**src/rtl/cpu_ctrl_pkg.sv**
```systemverilog
// Shared definitions for the control sequencer: opcodes, ALU select codes,
// FSM states, instruction field positions and the opcode class decoder.
package cpu_ctrl_pkg;

   typedef enum logic [3:0] {
      S_IDLE, S_T0, S_T1, S_T2, S_T3, S_T4, S_T5, S_T6, S_HALT, S_FAULT
   } state_e;

   localparam logic [4:0] OP_LD   = 5'b00000;
   localparam logic [4:0] OP_ST   = 5'b00001;
   localparam logic [4:0] OP_ADD  = 5'b00011;
   localparam logic [4:0] OP_SUB  = 5'b00100;
   localparam logic [4:0] OP_AND  = 5'b00101;
   localparam logic [4:0] OP_OR   = 5'b00110;
   localparam logic [4:0] OP_MUL  = 5'b01111;
   localparam logic [4:0] OP_DIV  = 5'b10000;
   localparam logic [4:0] OP_MFHI = 5'b11000;
   localparam logic [4:0] OP_MFLO = 5'b11001;
   localparam logic [4:0] OP_NOP  = 5'b11010;
   localparam logic [4:0] OP_HALT = 5'b11011;

   localparam logic [3:0] ALU_ADD = 4'd0;
   localparam logic [3:0] ALU_SUB = 4'd1;
   localparam logic [3:0] ALU_AND = 4'd2;
   localparam logic [3:0] ALU_OR  = 4'd3;
   localparam logic [3:0] ALU_MUL = 4'd4;
   localparam logic [3:0] ALU_DIV = 4'd5;

   localparam int OP_MSB = 31;
   localparam int OP_LSB = 27;
   localparam int RA_MSB = 26;
   localparam int RA_LSB = 23;
   localparam int RB_MSB = 22;
   localparam int RB_LSB = 19;
   localparam int RC_MSB = 18;
   localparam int RC_LSB = 15;

   // Opcodes grouped by the shape of their execute sequence.
   typedef enum logic [3:0] {
      C_ALU3, C_MULDIV, C_LD, C_ST, C_MFHI,
      C_MFLO, C_NOP, C_HALT, C_ILL
   } cls_e;

   function automatic cls_e op_class(logic [4:0] op);
      cls_e c;
      case (op)
         OP_ADD, OP_SUB,
         OP_AND, OP_OR:   c = C_ALU3;
         OP_MUL, OP_DIV:  c = C_MULDIV;
         OP_LD:           c = C_LD;
         OP_ST:           c = C_ST;
         OP_MFHI:         c = C_MFHI;
         OP_MFLO:         c = C_MFLO;
         OP_NOP:          c = C_NOP;
         OP_HALT:         c = C_HALT;
         default:         c = C_ILL;
      endcase
      return c;
   endfunction

   function automatic logic [3:0] alu_code(logic [4:0] op);
      logic [3:0] a;
      case (op)
         OP_SUB:  a = ALU_SUB;
         OP_AND:  a = ALU_AND;
         OP_OR:   a = ALU_OR;
         OP_MUL:  a = ALU_MUL;
         OP_DIV:  a = ALU_DIV;
         default: a = ALU_ADD;
      endcase
      return a;
   endfunction

   function automatic logic [15:0] onehot16(logic [3:0] idx);
      return 16'h0001 << idx;
   endfunction

endpackage

```
**src/rtl/mem_wait_timer.sv**
```systemverilog
// Memory wait-state counter with timeout compare.
// Ports: clock, clear (async low), wait_i (in a wait state),
// ready_i (memory done), timeout_o (limit reached while not ready).
module mem_wait_timer #(
   parameter int MEM_WAIT_MAX = 15
) (
   input  logic clock,
   input  logic clear,
   input  logic wait_i,
   input  logic ready_i,
   output logic timeout_o
);

   localparam int CW = $clog2(MEM_WAIT_MAX + 1);

   logic [CW-1:0] cnt_q, cnt_d;
   logic          hit;

   // Counter sits at zero outside wait states, so every wait
   // state is entered with a fresh count.
   assign hit = wait_i && !ready_i &&
                (cnt_q == CW'(MEM_WAIT_MAX - 1));
   assign timeout_o = hit;

   always_comb begin
      cnt_d = '0;
      if (wait_i && !ready_i && !hit)
         cnt_d = cnt_q + 1'b1;
   end

   always_ff @(posedge clock or negedge clear) begin
      if (!clear) cnt_q <= '0;
      else        cnt_q <= cnt_d;
   end

endmodule

```
**src/rtl/control_sequencer.sv**
```systemverilog
// Hardwired control sequencer: fetch T0-T2, opcode-driven execute T3-T6.
// Ports: clock, clear, run, ir, mem_ready in; register/datapath strobes,
// alu_select, halted/fault/busy and instr_count out.
module control_sequencer
   import cpu_ctrl_pkg::*;
#(
   parameter int MEM_WAIT_MAX = 15
) (
   input  logic        clock,
   input  logic        clear,
   input  logic        run,
   input  logic [31:0] ir,
   input  logic        mem_ready,
   output logic [15:0] r_in,
   output logic [15:0] r_out,
   output logic        pc_in,
   output logic        pc_out,
   output logic        inc_pc,
   output logic        ir_in,
   output logic        y_in,
   output logic        z_in,
   output logic        mar_in,
   output logic        mdr_in,
   output logic        mdr_out,
   output logic        mdr_read,
   output logic        mem_write,
   output logic        hi_in,
   output logic        hi_out,
   output logic        lo_in,
   output logic        lo_out,
   output logic        zhigh_out,
   output logic        zlow_out,
   output logic [3:0]  alu_select,
   output logic        halted,
   output logic        fault,
   output logic        busy,
   output logic [15:0] instr_count
);

   state_e      state_q, state_d;
   logic [15:0] icnt_q, icnt_d;
   logic        seq_end, retire;
   logic        in_wait, timeout;
   logic [4:0]  op;
   logic [3:0]  ra, rb, rc;
   cls_e        cls;
   logic        unused_ir;

   assign op  = ir[OP_MSB:OP_LSB];
   assign ra  = ir[RA_MSB:RA_LSB];
   assign rb  = ir[RB_MSB:RB_LSB];
   assign rc  = ir[RC_MSB:RC_LSB];
   assign cls = op_class(op);
   assign unused_ir = ^ir[RC_LSB-1:0];

   assign in_wait = (state_q == S_T1) ||
                    (state_q == S_T4 && cls == C_LD) ||
                    (state_q == S_T5 && cls == C_ST);

   mem_wait_timer #(
      .MEM_WAIT_MAX (MEM_WAIT_MAX)
   ) u_wait (
      .clock     (clock),
      .clear     (clear),
      .wait_i    (in_wait),
      .ready_i   (mem_ready),
      .timeout_o (timeout)
   );

   always_comb begin
      state_d = state_q;
      seq_end = 1'b0;
      retire  = 1'b0;
      unique case (state_q)
         S_IDLE: if (run) state_d = S_T0;
         S_T0:   state_d = S_T1;
         S_T1: begin
            if (mem_ready)    state_d = S_T2;
            else if (timeout) state_d = S_FAULT;
         end
         S_T2:   state_d = S_T3;
         S_T3: begin
            case (cls)
               C_ALU3, C_MULDIV,
               C_LD, C_ST:       state_d = S_T4;
               C_MFHI, C_MFLO,
               C_NOP:            seq_end = 1'b1;
               C_HALT: begin
                  state_d = S_HALT;
                  retire  = 1'b1;
               end
               default:          state_d = S_FAULT;
            endcase
         end
         S_T4: begin
            case (cls)
               C_ALU3, C_MULDIV,
               C_ST:             state_d = S_T5;
               C_LD: begin
                  if (mem_ready)    state_d = S_T5;
                  else if (timeout) state_d = S_FAULT;
               end
               default:          state_d = S_FAULT;
            endcase
         end
         S_T5: begin
            case (cls)
               C_ALU3, C_LD:     seq_end = 1'b1;
               C_MULDIV:         state_d = S_T6;
               C_ST: begin
                  if (mem_ready)    seq_end = 1'b1;
                  else if (timeout) state_d = S_FAULT;
               end
               default:          state_d = S_FAULT;
            endcase
         end
         S_T6: begin
            if (cls == C_MULDIV) seq_end = 1'b1;
            else                 state_d = S_FAULT;
         end
         S_HALT, S_FAULT: ;
         default: state_d = S_FAULT;
      endcase
      if (seq_end) begin
         state_d = run ? S_T0 : S_IDLE;
         retire  = 1'b1;
      end
   end

   always_comb begin
      r_in       = '0;
      r_out      = '0;
      pc_in      = 1'b0;
      pc_out     = 1'b0;
      inc_pc     = 1'b0;
      ir_in      = 1'b0;
      y_in       = 1'b0;
      z_in       = 1'b0;
      mar_in     = 1'b0;
      mdr_in     = 1'b0;
      mdr_out    = 1'b0;
      mdr_read   = 1'b0;
      mem_write  = 1'b0;
      hi_in      = 1'b0;
      hi_out     = 1'b0;
      lo_in      = 1'b0;
      lo_out     = 1'b0;
      zhigh_out  = 1'b0;
      zlow_out   = 1'b0;
      alu_select = ALU_ADD;
      unique case (state_q)
         S_T0: begin
            pc_out = 1'b1;
            mar_in = 1'b1;
            inc_pc = 1'b1;
            z_in   = 1'b1;
         end
         S_T1: begin
            zlow_out = 1'b1;
            pc_in    = 1'b1;
            mdr_read = 1'b1;
            mdr_in   = 1'b1;
         end
         S_T2: begin
            mdr_out = 1'b1;
            ir_in   = 1'b1;
         end
         S_T3: begin
            case (cls)
               C_ALU3: begin
                  r_out = onehot16(rb);
                  y_in  = 1'b1;
               end
               C_MULDIV: begin
                  r_out = onehot16(ra);
                  y_in  = 1'b1;
               end
               C_LD, C_ST: begin
                  r_out  = onehot16(rb);
                  mar_in = 1'b1;
               end
               C_MFHI: begin
                  hi_out = 1'b1;
                  r_in   = onehot16(ra);
               end
               C_MFLO: begin
                  lo_out = 1'b1;
                  r_in   = onehot16(ra);
               end
               default: ;
            endcase
         end
         S_T4: begin
            case (cls)
               C_ALU3: begin
                  r_out      = onehot16(rc);
                  z_in       = 1'b1;
                  alu_select = alu_code(op);
               end
               C_MULDIV: begin
                  r_out      = onehot16(rb);
                  z_in       = 1'b1;
                  alu_select = alu_code(op);
               end
               C_LD: begin
                  mdr_read = 1'b1;
                  mdr_in   = 1'b1;
               end
               C_ST: begin
                  r_out  = onehot16(ra);
                  mdr_in = 1'b1;
               end
               default: ;
            endcase
         end
         S_T5: begin
            case (cls)
               C_ALU3: begin
                  zlow_out = 1'b1;
                  r_in     = onehot16(ra);
               end
               C_MULDIV: begin
                  zlow_out = 1'b1;
                  lo_in    = 1'b1;
               end
               C_LD: begin
                  mdr_out = 1'b1;
                  r_in    = onehot16(ra);
               end
               C_ST:    mem_write = 1'b1;
               default: ;
            endcase
         end
         S_T6: begin
            if (cls == C_MULDIV) begin
               zhigh_out = 1'b1;
               hi_in     = 1'b1;
            end
         end
         default: ;
      endcase
   end

   assign halted      = (state_q == S_HALT);
   assign fault       = (state_q == S_FAULT);
   assign busy        = !(state_q == S_IDLE || halted || fault);
   assign instr_count = icnt_q;

   assign icnt_d = retire ? icnt_q + 16'd1 : icnt_q;

   always_ff @(posedge clock or negedge clear) begin
      if (!clear) begin
         state_q <= S_IDLE;
         icnt_q  <= '0;
      end else begin
         state_q <= state_d;
         icnt_q  <= icnt_d;
      end
   end

endmodule

```
**config.mk**
```make
export PLATFORM = ihp-sg13g2
export DESIGN_NAME = control_sequencer
export DESIGN_NICKNAME = d
export VERILOG_FILES = /design/src/rtl/cpu_ctrl_pkg.sv /design/src/rtl/mem_wait_timer.sv /design/src/rtl/control_sequencer.sv
export SDC_FILE = /design/constraint.sdc
export NUM_CORES = 1
export LEC_CHECK = 0
export BUFFER_PORTS_ARGS = -buffer_cell sg13g2_buf_2
export CAP_MARGIN = 20
export CORE_MARGIN = 25
export CORE_UTILIZATION = 55
export DETAILED_ROUTE_END_ITERATION = 10
export GPL_ROUTABILITY_DRIVEN = 0
export PLACE_DENSITY = 0.88
export SLEW_MARGIN = 20
export SYNTH_ARGS = -nofsm -noshare
export SYNTH_HDL_FRONTEND = slang
export SYNTH_SLANG_ARGS = --single-unit
export TNS_END_PERCENT = 10
```
**constraint.sdc**
```tcl
create_clock -name clock -period 3.4 [get_ports clock]
set_clock_uncertainty 0.2 [all_clocks]
set_input_delay 0.85 -clock clock [delete_from_list [all_inputs] [get_ports clock]]
set_output_delay 0.85 -clock clock [all_outputs]
set_load 0.01 [all_outputs]
```
==> results.md, run 1 <==
- CORE AREA: 0.00726 mm2
- Post-Route WL: approximately 11 mm
- Fin nets: 498
- Setup tns final: 0 ps
- Fin crit share: 95.0%
- Syn nets: 392
- Die Y: 138 um
- I/O pin cnt: 108
- Finished Layout Cells: 460
- Metal4 WL: ~510 um
- Setup Buffers After CTS: 0
- Commonest cells post-synth: 44 x nand2_1, 39 x nor2_1, 25 x o21ai_1
- Hold Crit Class: reg2reg
- Metal3 wire length: 4.58 mm
- Sequential area share after synthesis: 27.7%
- Syn avg cell area: 11.9 um2
- CTS Root Buffer Type: buf_4
- Top cells by area, synth: dfrbpq_1 28%, nand2_1 7.5%, nor2_1 6.7%, xnor2_1 5.5%, o21ai_1 5.3%
- Crit path max fanout: 7
- Initial Utilization: between 50 and 60%
- Placed cell count: ~460
- Final setup fails: 0
- Crit path cell chain: buf_2, buf_1, and4_1, a22oi_1, o21ai_1, nor2b_1, a22oi_1, o21ai_1, buf_2
- Per-cell routed wire length: 24.8 um
- Max-fanout violation count: 0
- CTS clk-pin slew, worst paths: 40 ps
- Total gr overflow: 0
- Synth Instances: 356
- Max Slew Vio Count: 0
- Horiz. Die Dim: 138 um
- Worst VDD drop: between 1 and 1.5 mV
- Vias in the first global route: 2815
- Crit-path max cell delay: between 200 and 300 ps
- Cell row count: 22
- H-tree Lvls: 2
- Slowest stage cell, crit path: nor2b_1
- Max_cap viols: 0
- Worst-Margin Slew: 367 ps
- Share of cells above drive strength 1: a little over a fifth
- Largest net degree at the start of global routing: 9
- Worst skew pair latency: 190 ps
- Startpoint types: primary input
- Clk buf depth: 2
- Vias: roughly 2900
- Metal2 WL: around 6.3 mm
- Area share of the largest cell type after synthesis: between 20 and 30%
- Tap Count: 0
- Initial antenna violation count: 0
- P per Cell Area: 105 mW/mm2
- Crit path DAT: 2180 ps
- Synth warn: 1
- Port Buffers: 91
- Post-route ant nets: 0
- First-pass GRT wire length: about 18 mm
- Leakage: 150 nW
- Die ar.: roughly 0.019 mm2
- Post-CTS Hold Buffers: 0
- Top FF cell, synth: dfrbpq_1
- CP Capture Type: primary output
- DR iter-0 viols: 366
- Fmax: 310 MHz
- CTS tree: built
- Hpwl dp: 9.69 mm
- CTS Buf Count: 5
- Final hold violation count: 0
- WS Path Type: in2out
- RSZ-0062 raised after global routing: no
- Post-Route Utilization: a little under three quarters
- # clock sinks: 24
- Total Routing Usage GR: approximately 7.9%
- Cell taking the most area after synthesis: dfrbpq_1
- Top-count cell post-synth: nand2_1
- Library cells used by synthesis: 29
- Via/cell ratio: approximately 6.3
- Worst relative slew slack: a little under nine tenths
- CP Data Required Time: 2350 ps
- Final Critical Period: 3230 ps
- Detailed-route DRC error count: 0
- Synth Cell Area: about 0.0042 mm2
- Ant diodes: 0
- Syn-to-layout area delta: 22.4%
- Status: completed
- First drt pass iteration count: 4
- Yosys reg bits: 24
[critical path: cells and delay by family]
kind,cells,cell delay [ps]
AO/OA/AOI/OAI,4,510
AND/OR/NAND/NOR,2,490
buffers and inverters,3,340
[per-stage QoR]
stage | setup slack, ps | power (mW) | area (um2) | hold WS [ps]
4_1_cts | 144 | 0.547 | 5180 | 86.7
3_5_place_dp | 145 | 0.441 | 5110 | 74.2
6_report | 171 | 0.547 | 5200 | 80.8
3_3_place_gp | 203 | 0.439 | 5110 | 72.4
5_1_grt | 31.4 | 0.564 | 5200 | 94.2
2_1_floorplan | 524 | 0.415 | 4250 | 85.5
[routing by layer]
metal	up-vias	track usage (%)	part of all wire [%]
Metal4	0	0.0702	4.5
Metal2	1318	21.5	55
Metal3	100	11.2	40
Metal5	-	0	0
Metal1	1459	-	-
[state kept, by name, summed over array words and instances (netlist names)]
name,flops
u_wait.cnt_q,4
instr_count,16
state_q,4
[cell families after synthesis]
kind of cell,synth area share (%)
XOR/XNOR,6.15
other,0.171
AND/OR/NAND/NOR,45.8
AO/OA/AOI/OAI,14.5
buffers and inverters,5.77
flip-flops,27.7
[power breakdown]
group          switching (mW)  internal (mW)
combinational          0.0370         0.0212
sequential            0.00109          0.379
clock                  0.0548         0.0541
[path summary, 6_finish.rpt]
check                           cells past startpoint                           to  slack (ps)                        start
worst max-delay path                                9                     r_out[4]         170                       ir[29]
worst min-delay path                                1  instr_count[15]$_DFFE_PN0P_          80  instr_count[15]$_DFFE_PN0P_
worst max register to register                      7  instr_count[14]$_DFFE_PN0P_        1320       state_q[2]$_DFFE_PN0P_
worst min register to register                      1  instr_count[15]$_DFFE_PN0P_          80  instr_count[15]$_DFFE_PN0P_
max in group asynchronous                           3       state_q[1]$_DFFE_PN0P_        1860                        clear
min in group asynchronous                           1   instr_count[7]$_DFFE_PN0P_         700                        clear
[layout make-up]
| cell class | instances | area [um2] |
|---|---|---|
| Multi-Input combinational cell | 295 | 2840 |
| Fill cell | 405 | 2060 |
| Sequential cell | 24 | 1180 |
| Timing Repair Buffer | 113 | 985 |
| Inverter | 22 | 120 |
| Clock buffer | 5 | 72.6 |
| Tie cell | 1 | 7.26 |
[repair_timing]
item | 4_1_cts | 5_1_grt
endpoints found under the setup margin | 0 | 4
endpoints found under the hold margin | 0 | 0
resized for setup | 0 | 2
[layout by cell type, fill, tap and decap left out]
master	n
a221oi_1	4
or3_1	5
buf_4	5
inv_1	22
nand3b_1	3
xor2_1	2
a21oi_1	14
a22oi_1	14
dfrbpq_1	24
and3_1	8
nand3_1	22
nor4_2	2
o21ai_1	25
nor2b_1	18
and4_1	4
buf_1	22
or2_1	10
nand4_1	11
nor2_1	39
nor4_1	6
nand2b_1	16
nand2_1	44
tielo	1
nor3_2	1
and2_1	10
nor3_1	15
or4_1	2
buf_2	91
a21o_1	4
xnor2_1	16
(Power assumes the default switching activity.)
==> inputs of run 2 (changes only) <==
- ABC_AREA: unset -> 1
- CORE_UTILIZATION: 55 -> 54
- PLACE_DENSITY: 0.88 -> 0.87
==> results.md, run 2 <==
- Status: completed (unchanged)
- Final setup fails: 0 (unchanged)
- Synth Instances: 352 (was 356)
- Syn nets: 388 (was 392)
- Synth warn: 1 (unchanged)
- Max_cap viols: 0 (unchanged)
- Leakage: 159 nW (was 150 nW)
- Switching share of total power: 31.7% (was 17.0%)
- R2R depth: 9 (was 7)
- Final Critical Period: 3210 ps (was 3230 ps)
- Family with the most delay on the worst path: simple AND/OR/NAND/NOR gates (was compound AO/OA/AOI/OAI gates)
- Horiz. Die Dim: 136 um (was 138 um)
- CORE AREA: 0.00711 mm2 (was 0.00726 mm2)
- Worst skew pair latency: 190 ps (about the same)
- Library cells used by synthesis: 28 (was 29)
- Crit path top cell by count: buf_2
- RSZ-0062 raised after global routing: no (unchanged)
- Top FF cell, synth: dfrbpq_1 (unchanged)
- Post-Route WL: 10.5 mm (was 11.4 mm)
- I/O pin cnt: 108 (unchanged)
- CTS clk-pin slew, worst paths: 40 ps (about the same)
- Post-synthesis compound-gate area fraction: 14.5% (about the same)
- CP Capture Type: primary output (unchanged)
- WS Path Type: in2out (unchanged)
- Commonest cells post-synth: 48 x inv_1, 44 x nand2_1, 32 x nor2_1 (was 44 x nand2_1, 39 x nor2_1, 25 x o21ai_1)
- Crit path DAT: 2160 ps (was 2180 ps)
- Top cells by area, synth: dfrbpq_1 29%, nand2_1 8.0%, inv_1 6.5%, o21ai_1 6.3%, nor2_1 5.8% (was dfrbpq_1 28%, nand2_1 7.5%, nor2_1 6.7%, xnor2_1 5.5%, o21ai_1 5.3%)
- Power share of the clock group: 11.5% (was 19.9%)
- Internal Pwr Total: 651 uW (was 454 uW)
- Top-count cell post-synth: inv_1 (was nand2_1)
- Syn avg cell area: 11.4 um2 (was 11.9 um2)
- First drt pass iteration count: 4 (unchanged)
- Crit path cell chain: buf_2, nand2_2, nor3_1, nor2_2, nor2_1, and2_1, nand3b_1, nor2b_1, a21oi_1, o21ai_1, buf_2 (was buf_2, buf_1, and4_1, a22oi_1, o21ai_1, nor2b_1, a22oi_1, o21ai_1, buf_2)
- Max Slew Vio Count: 0 (unchanged)
- CTS tree: built (unchanged)
- Ant diodes: 0 (unchanged)
- Slowest stage cell, crit path: nor2b_1 (unchanged)
- Die Y: 136 um (was 138 um)
- Sequential area share after synthesis: 29.3% (was 27.7%)
- Simple-Gate Fraction of Synth Area: 41.6% (was 45.8%)
- Share of cells above drive strength 1: 26.7% (was 21.5%)
- Crit-path max cell delay: 300 ps (was 260 ps)
- Power Total: 953 uW (was 547 uW)
- Initial Utilization: 56.5% (was 58.5%)
- Final hold violation count: 0 (unchanged)
- Post-Route Utilization: 69.3% (was 71.6%)
- Fin crit share: 94.4% (was 95.0%)
- Die ar.: 0.0186 mm2 (was 0.0190 mm2)
- CP bufs+invs: 2 (was 3)
- CP Data Required Time: 2350 ps (about the same)
- Post-synthesis mux area share: 0% (unchanged)
- Tap Count: 0 (unchanged)
- Setup tns final: 0 ps (unchanged)
- Total gr overflow: 0 (unchanged)
- Crit. path cell count: 11 (was 9)
- Largest net degree at the start of global routing: 9 (unchanged)
- CTS Buf Count: 5 (unchanged)
- Sw Pwr: 303 uW (was 92.9 uW)
- Yosys reg bits: 24 (unchanged)
- CTS Root Buffer Type: buf_4 (unchanged)
- Most common cell after layout, fill and taps aside: buf_2 (unchanged)
- Vias in the first global route: 2522 (was 2815)
- Flop pwr share: 52.8% (was 69.4%)
- XOR/XNOR Fraction of Synth Area: 5.06% (was 6.15%)
- Per-cell routed wire length: 23.5 um (was 24.8 um)
- Startpoint types: primary input (unchanged)
- Vias: 2636 (was 2877)
- P per Cell Area: 194 mW/mm2 (was 105 mW/mm2)
- Detailed-route DRC error count: 0 (unchanged)
- Max FFs per register: 16 (unchanged)
- Cell taking the most area after synthesis: dfrbpq_1 (unchanged)
- Fmax: 311 MHz (was 310 MHz)
- WHS Path Cells: 1 (unchanged)
- Cell row count: 22 (unchanged)
- # clock sinks: 24 (unchanged)
- Synth Cell Area: 0.00402 mm2 (was 0.00425 mm2)
- Initial antenna violation count: 0 (unchanged)
- Logic gate share of total power: 35.7% (was 10.6%)
- Largest family of logic cells by synthesized area: simple AND/OR/NAND/NOR gates (unchanged)
- Via/cell ratio: 5.87 (was 6.25)
- Hpwl dp: 9.19 mm (was 9.69 mm)
- H-tree Lvls: 2 (unchanged)
- Syn-to-layout area delta: 22.5% (was 22.4%)
- Max-fanout violation count: 0 (unchanged)
- Crit path max fanout: 8 (was 7)
- Worst VDD drop: 3.31 mV (was 1.02 mV)
- Worst relative slew slack: 87.2% (was 85.4%)
- Fin nets: 487 (was 498)
- Most frequent cells in the layout: 91 x buf_2, 48 x inv_1, 43 x nand2_1 (was 91 x buf_2, 44 x nand2_1, 39 x nor2_1)
- Worst-Margin Slew: 322 ps (was 367 ps)
- Area share of the largest cell type after synthesis: 29.3% (was 27.7%)
- Clk buf depth: 2 (unchanged)
- Fillers: 396 (was 405)
- Total Routing Usage GR: 7.75% (was 7.89%)
- Hold Crit Class: reg2reg (unchanged)
- DR iter-0 viols: 276 (was 366)
- First-pass GRT wire length: 16.2 mm (was 18.1 mm)
- Port Buffers: 91 (unchanged)
- Post-route ant nets: 0 (unchanged)
run 2: power by group through the flow:
stage          Clock (mW)  Combinational [mW]  Sequential [mW]
2_1_floorplan           0               0.196            0.506
3_3_place_gp            0               0.331            0.505
3_5_place_dp            0               0.341            0.508
4_1_cts             0.112               0.343            0.503
5_1_grt             0.121               0.384            0.511
6_report            0.110               0.340            0.503
run 2: worst paths after layout:
| kind | slack (ps) | end | start |
|---|---|---|---|
| worst max-delay path | 190 | r_out[2] | ir[27] |
| worst min-delay path | 90 | u_wait.cnt_q[0]$_DFF_PN0_ | u_wait.cnt_q[0]$_DFF_PN0_ |
| worst max register to register | 1610 | instr_count[9]$_DFFE_PN0P_ | state_q[2]$_DFFE_PN0P_ |
| worst min register to register | 90 | u_wait.cnt_q[0]$_DFF_PN0_ | u_wait.cnt_q[0]$_DFF_PN0_ |
| max in group asynchronous | 2080 | instr_count[1]$_DFFE_PN0P_ | clear |
| min in group asynchronous | 630 | instr_count[13]$_DFFE_PN0P_ | clear |
run 2: cells by family (layout without fill, tap and decap cells):
group,after synthesis,count (layout)
buf+inv,63,160
flops,24,24
simple gates,189,189
xor+xnor,14,14
other cells,1,1
compound gates,61,61
run 2: worst register-to-register path, delay by kind of cell, from the launching register on:
kind | cells | stage delay, ps
flip-flops | 1 | 250
buffers and inverters | 1 | 60
XOR/XNOR | 1 | 120
AND/OR/NAND/NOR | 7 | 1020
run 2: per-stage QoR:
stage / worst slack, ps / cells / hold WS, ps / cell area [um2]
6_report: 189 / 449 / 86.2 / 4920
3_5_place_dp: 172 / 444 / 75.9 / 4840
4_1_cts: 168 / 449 / 87.5 / 4920
3_3_place_gp: 214 / 444 / 75.8 / 4840
5_1_grt: 18.7 / 449 / 109 / 4920
2_1_floorplan: 562 / 352 / 59.0 / 4020
run 2: layer usage:
metal   GRT usage [%]  vias up  wire length, um
Metal1              -     1369                -
Metal2           20.8     1173             5640
Metal3           11.3       94             4500
Metal4              0        0              400
Metal5              0        -                0
run 2: what timing repair did:
action	in CTS	in global routing
hold endpoints to repair	0	0
hold buffers	0	0
setup buffers	0	0
resized for setup	0	1
endpoints found under the setup margin	0	12
run 2: layout make-up:
class | instances | area, um2 | share of cell area (%)
Sequential cell | 24 | 1180 | 23.9
Tie cell | 1 | 7.26 | 0.147
Multi-Input combinational cell | 264 | 2460 | 50.0
Inverter | 51 | 287 | 5.83
Timing Repair Buffer | 104 | 920 | 18.7
Clock buffer | 5 | 72.6 | 1.47
==> inputs of run 3 (changes only) <==
- REMOVE_ABC_BUFFERS: unset -> 1
==> results.md, run 3 (synthesis gave the netlist of run 2 again) <==
- Status: completed (unchanged)
- R2R depth: 9 (unchanged)
- P per Cell Area: 194 mW/mm2 (about the same)
- Leakage: 163 nW (was 159 nW)
- Register-to-register setup slack: 1600 ps (was 1610 ps)
- RSZ-0062 raised after global routing: no (unchanged)
- Most common cell after layout, fill and taps aside: buf_2 (unchanged)
- Area after DPL: 0.00485 mm2 (was 0.00484 mm2)
- Setup tns final: 0 ps (unchanged)
- Metal3 Use GR: 11.9% (was 11.3%)
- Die ar.: 0.0186 mm2 (unchanged)
- Family with the most delay on the worst path: simple AND/OR/NAND/NOR gates (unchanged)
- Most frequent cells in the layout: 91 x buf_2, 48 x inv_1, 44 x nand2_1 (was 91 x buf_2, 48 x inv_1, 43 x nand2_1)
- Resized cells post-CTS: 0 (unchanged)
- Via/cell ratio: 5.81 (was 5.87)
- Fin crit share: 94.1% (was 94.4%)
- Post-Route Utilization: 69.3% (about the same)
- Max FFs per register: 16 (unchanged)
- Logic gate share of total power: 35.7% (about the same)
- CP Capture Type: primary output (unchanged)
- H-tree Lvls: 2 (unchanged)
- HP Start: u_wait.cnt_q[0]$_DFF_PN0_ (unchanged)
- Ant diodes: 0 (unchanged)
- WS Path Type: in2out (unchanged)
- CTS clk-pin slew, worst paths: 40 ps (about the same)
- Total Routing Usage GR: 7.34% (was 7.75%)
- Fmax: 312 MHz (was 311 MHz)
- I/O pin cnt: 108 (unchanged)
- Power Total: 956 uW (was 953 uW)
- Crit path DAT: 2150 ps (was 2160 ps)
- Cell row count: 22 (unchanged)
- Die Y: 136 um (unchanged)
- Setup Buffers After CTS: 0 (unchanged)
- Initial antenna violation count: 0 (unchanged)
- Initial Utilization: 56.5% (unchanged)
- Placed cell count: 445 (was 444)
- Metal4 Track Usage GR: 0% (unchanged)
- Final hold violation count: 0 (unchanged)
- Clk buf depth: 2 (unchanged)
- Worst relative slew slack: 88.5% (was 87.2%)
- Share of cells above drive strength 1: 26.4% (was 26.7%)
- Post-CTS Hold Buffers: 0 (unchanged)
- Total gr overflow: 0 (unchanged)
- Final setup fails: 0 (unchanged)
- Multi-input gate area: 0.00245 mm2 (was 0.00246 mm2)
- Startpoint types: primary input (unchanged)
- Syn-to-layout area delta: 22.6% (was 22.5%)
- Final Cell Area: 0.00492 mm2 (about the same)
- Per-cell routed wire length: 22.8 um (was 23.5 um)
- Worst skew pair latency: 190 ps (about the same)
- Metal2 usage: 18.2% (was 20.8%)
- CP Data Required Time: 2350 ps (about the same)
- Internal Pwr Total: 651 uW (about the same)
- Hold_ws: 96.3 ps (was 86.2 ps)
- Setup WS post-layout: 200 ps (was 189 ps)
- Power share of the clock group: 11.6% (was 11.5%)
- DR iter-0 viols: 193 (was 276)
- # clock sinks: 24 (unchanged)
- Post-route ant nets: 0 (unchanged)
- CP bufs+invs: 2 (unchanged)
- Crit-path max cell delay: 280 ps (was 300 ps)
- CTS Buf Count: 5 (unchanged)
- Worst-Margin Slew: 289 ps (was 322 ps)
- Max-fanout violation count: 0 (unchanged)
- Final Critical Period: 3200 ps (was 3210 ps)
- Gr busiest metal: Metal2 (unchanged)
- Crit path max fanout: 8 (unchanged)
- Fin nets: 488 (was 487)
- WHS Path Cells: 1 (unchanged)
- Slowest stage cell, crit path: nor2b_1 (unchanged)
- Horiz. Die Dim: 136 um (unchanged)
- Tap Count: 0 (unchanged)
- Sw Pwr: 305 uW (was 303 uW)
- Reg2reg start: state_q[2]$_DFFE_PN0P_ (unchanged)
- Port Buffers: 91 (unchanged)
- Finished Layout Cells: 450 (was 449)
- First-pass GRT wire length: 15.4 mm (was 16.2 mm)
- CORE AREA: 0.00711 mm2 (unchanged)
- Flop pwr share: 52.7% (was 52.8%)
- CTS Root Buffer Type: buf_4 (unchanged)
- Largest net degree at the start of global routing: 9 (unchanged)
- Post-Route WL: 10.3 mm (was 10.5 mm)
- Switching share of total power: 31.9% (was 31.7%)
- Fillers: 375 (was 396)
- Worst VDD drop: 3.69 mV (was 3.31 mV)
- Sequential cell area: 0.00118 mm2 (unchanged)
- Detailed-route DRC error count: 0 (unchanged)
- First drt pass iteration count: 4 (unchanged)
- Max Slew Vio Count: 0 (unchanged)
- CTS tree: built (unchanged)
- Vias in the first global route: 2488 (was 2522)
- Hpwl dp: 8.82 mm (was 9.19 mm)
- Max_cap viols: 0 (unchanged)
- WHS Endpoint: u_wait.cnt_q[0]$_DFF_PN0_ (unchanged)
- Crit path cell chain: buf_2, nor2_1, nor2b_2, nor2_2, nor2_1, and2_1, nand3b_1, nor2b_1, a22oi_1, o21ai_1, buf_2 (was buf_2, nand2_2, nor3_1, nor2_2, nor2_1, and2_1, nand3b_1, nor2b_1, a21oi_1, o21ai_1, buf_2)
- Worst R2R End: state_q[2]$_DFFE_PN0P_ (was instr_count[9]$_DFFE_PN0P_)
- Vias: 2615 (was 2636)
- Setup Slack @ Placement: 201 ps (was 172 ps)
- Hold Crit Class: reg2reg (unchanged)
[run 3: changes by cell type in the layout (fill, tap and decap cells not counted), sizes merged]
| cell | previous run | this run |
|---|---|---|
| buf | 109 | 110 |
[run 3: layer usage]
metal	share of wire, %	vias up	routed length [um]
Metal2	50	1171	5110
Metal4	2.6	0	267
Metal3	48	61	4900
Metal5	0	-	0
Metal1	-	1383	-
[run 3: power by group through the flow]
| stage | logic [mW] | clock network [mW] | registers [mW] |
|---|---|---|---|
| 6_report | 0.341 | 0.111 | 0.504 |
| 3_3_place_gp | 0.334 | 0 | 0.505 |
| 4_1_cts | 0.341 | 0.113 | 0.503 |
| 2_1_floorplan | 0.189 | 0 | 0.506 |
| 3_5_place_dp | 0.341 | 0 | 0.508 |
| 5_1_grt | 0.379 | 0.124 | 0.511 |
[run 3: layout make-up]
class,count,area share (%)
multi-input combinational,264,49.9
inverter,51,5.82
timing repair buffer,105,18.8
clock buffer,5,1.47
tie,1,0.147
sequential,24,23.9
[run 3: worst max path at each step]
stage	from	end	slack, ps	cells past startpoint
global route	ir[27]	r_out[6]	80	14
CTS	ir[27]	r_out[6]	200	11
finish	ir[27]	r_out[6]	200	11
floorplan	ir[28]	r_out[2]	560	10
detailed placement	ir[27]	r_out[6]	200	11
global placement	ir[30]	r_out[2]	260	12
[run 3: worst register-to-register path: stages, from the launching register on]
cell      delay (ps)
dfrbpq_1         250
nand2_2          100
nor3_1           240
nand3_1          250
nand2_1          100
nand3_1          230
nand3_1          110
nand3_1           80
nor2_1            80
nor2_1            40
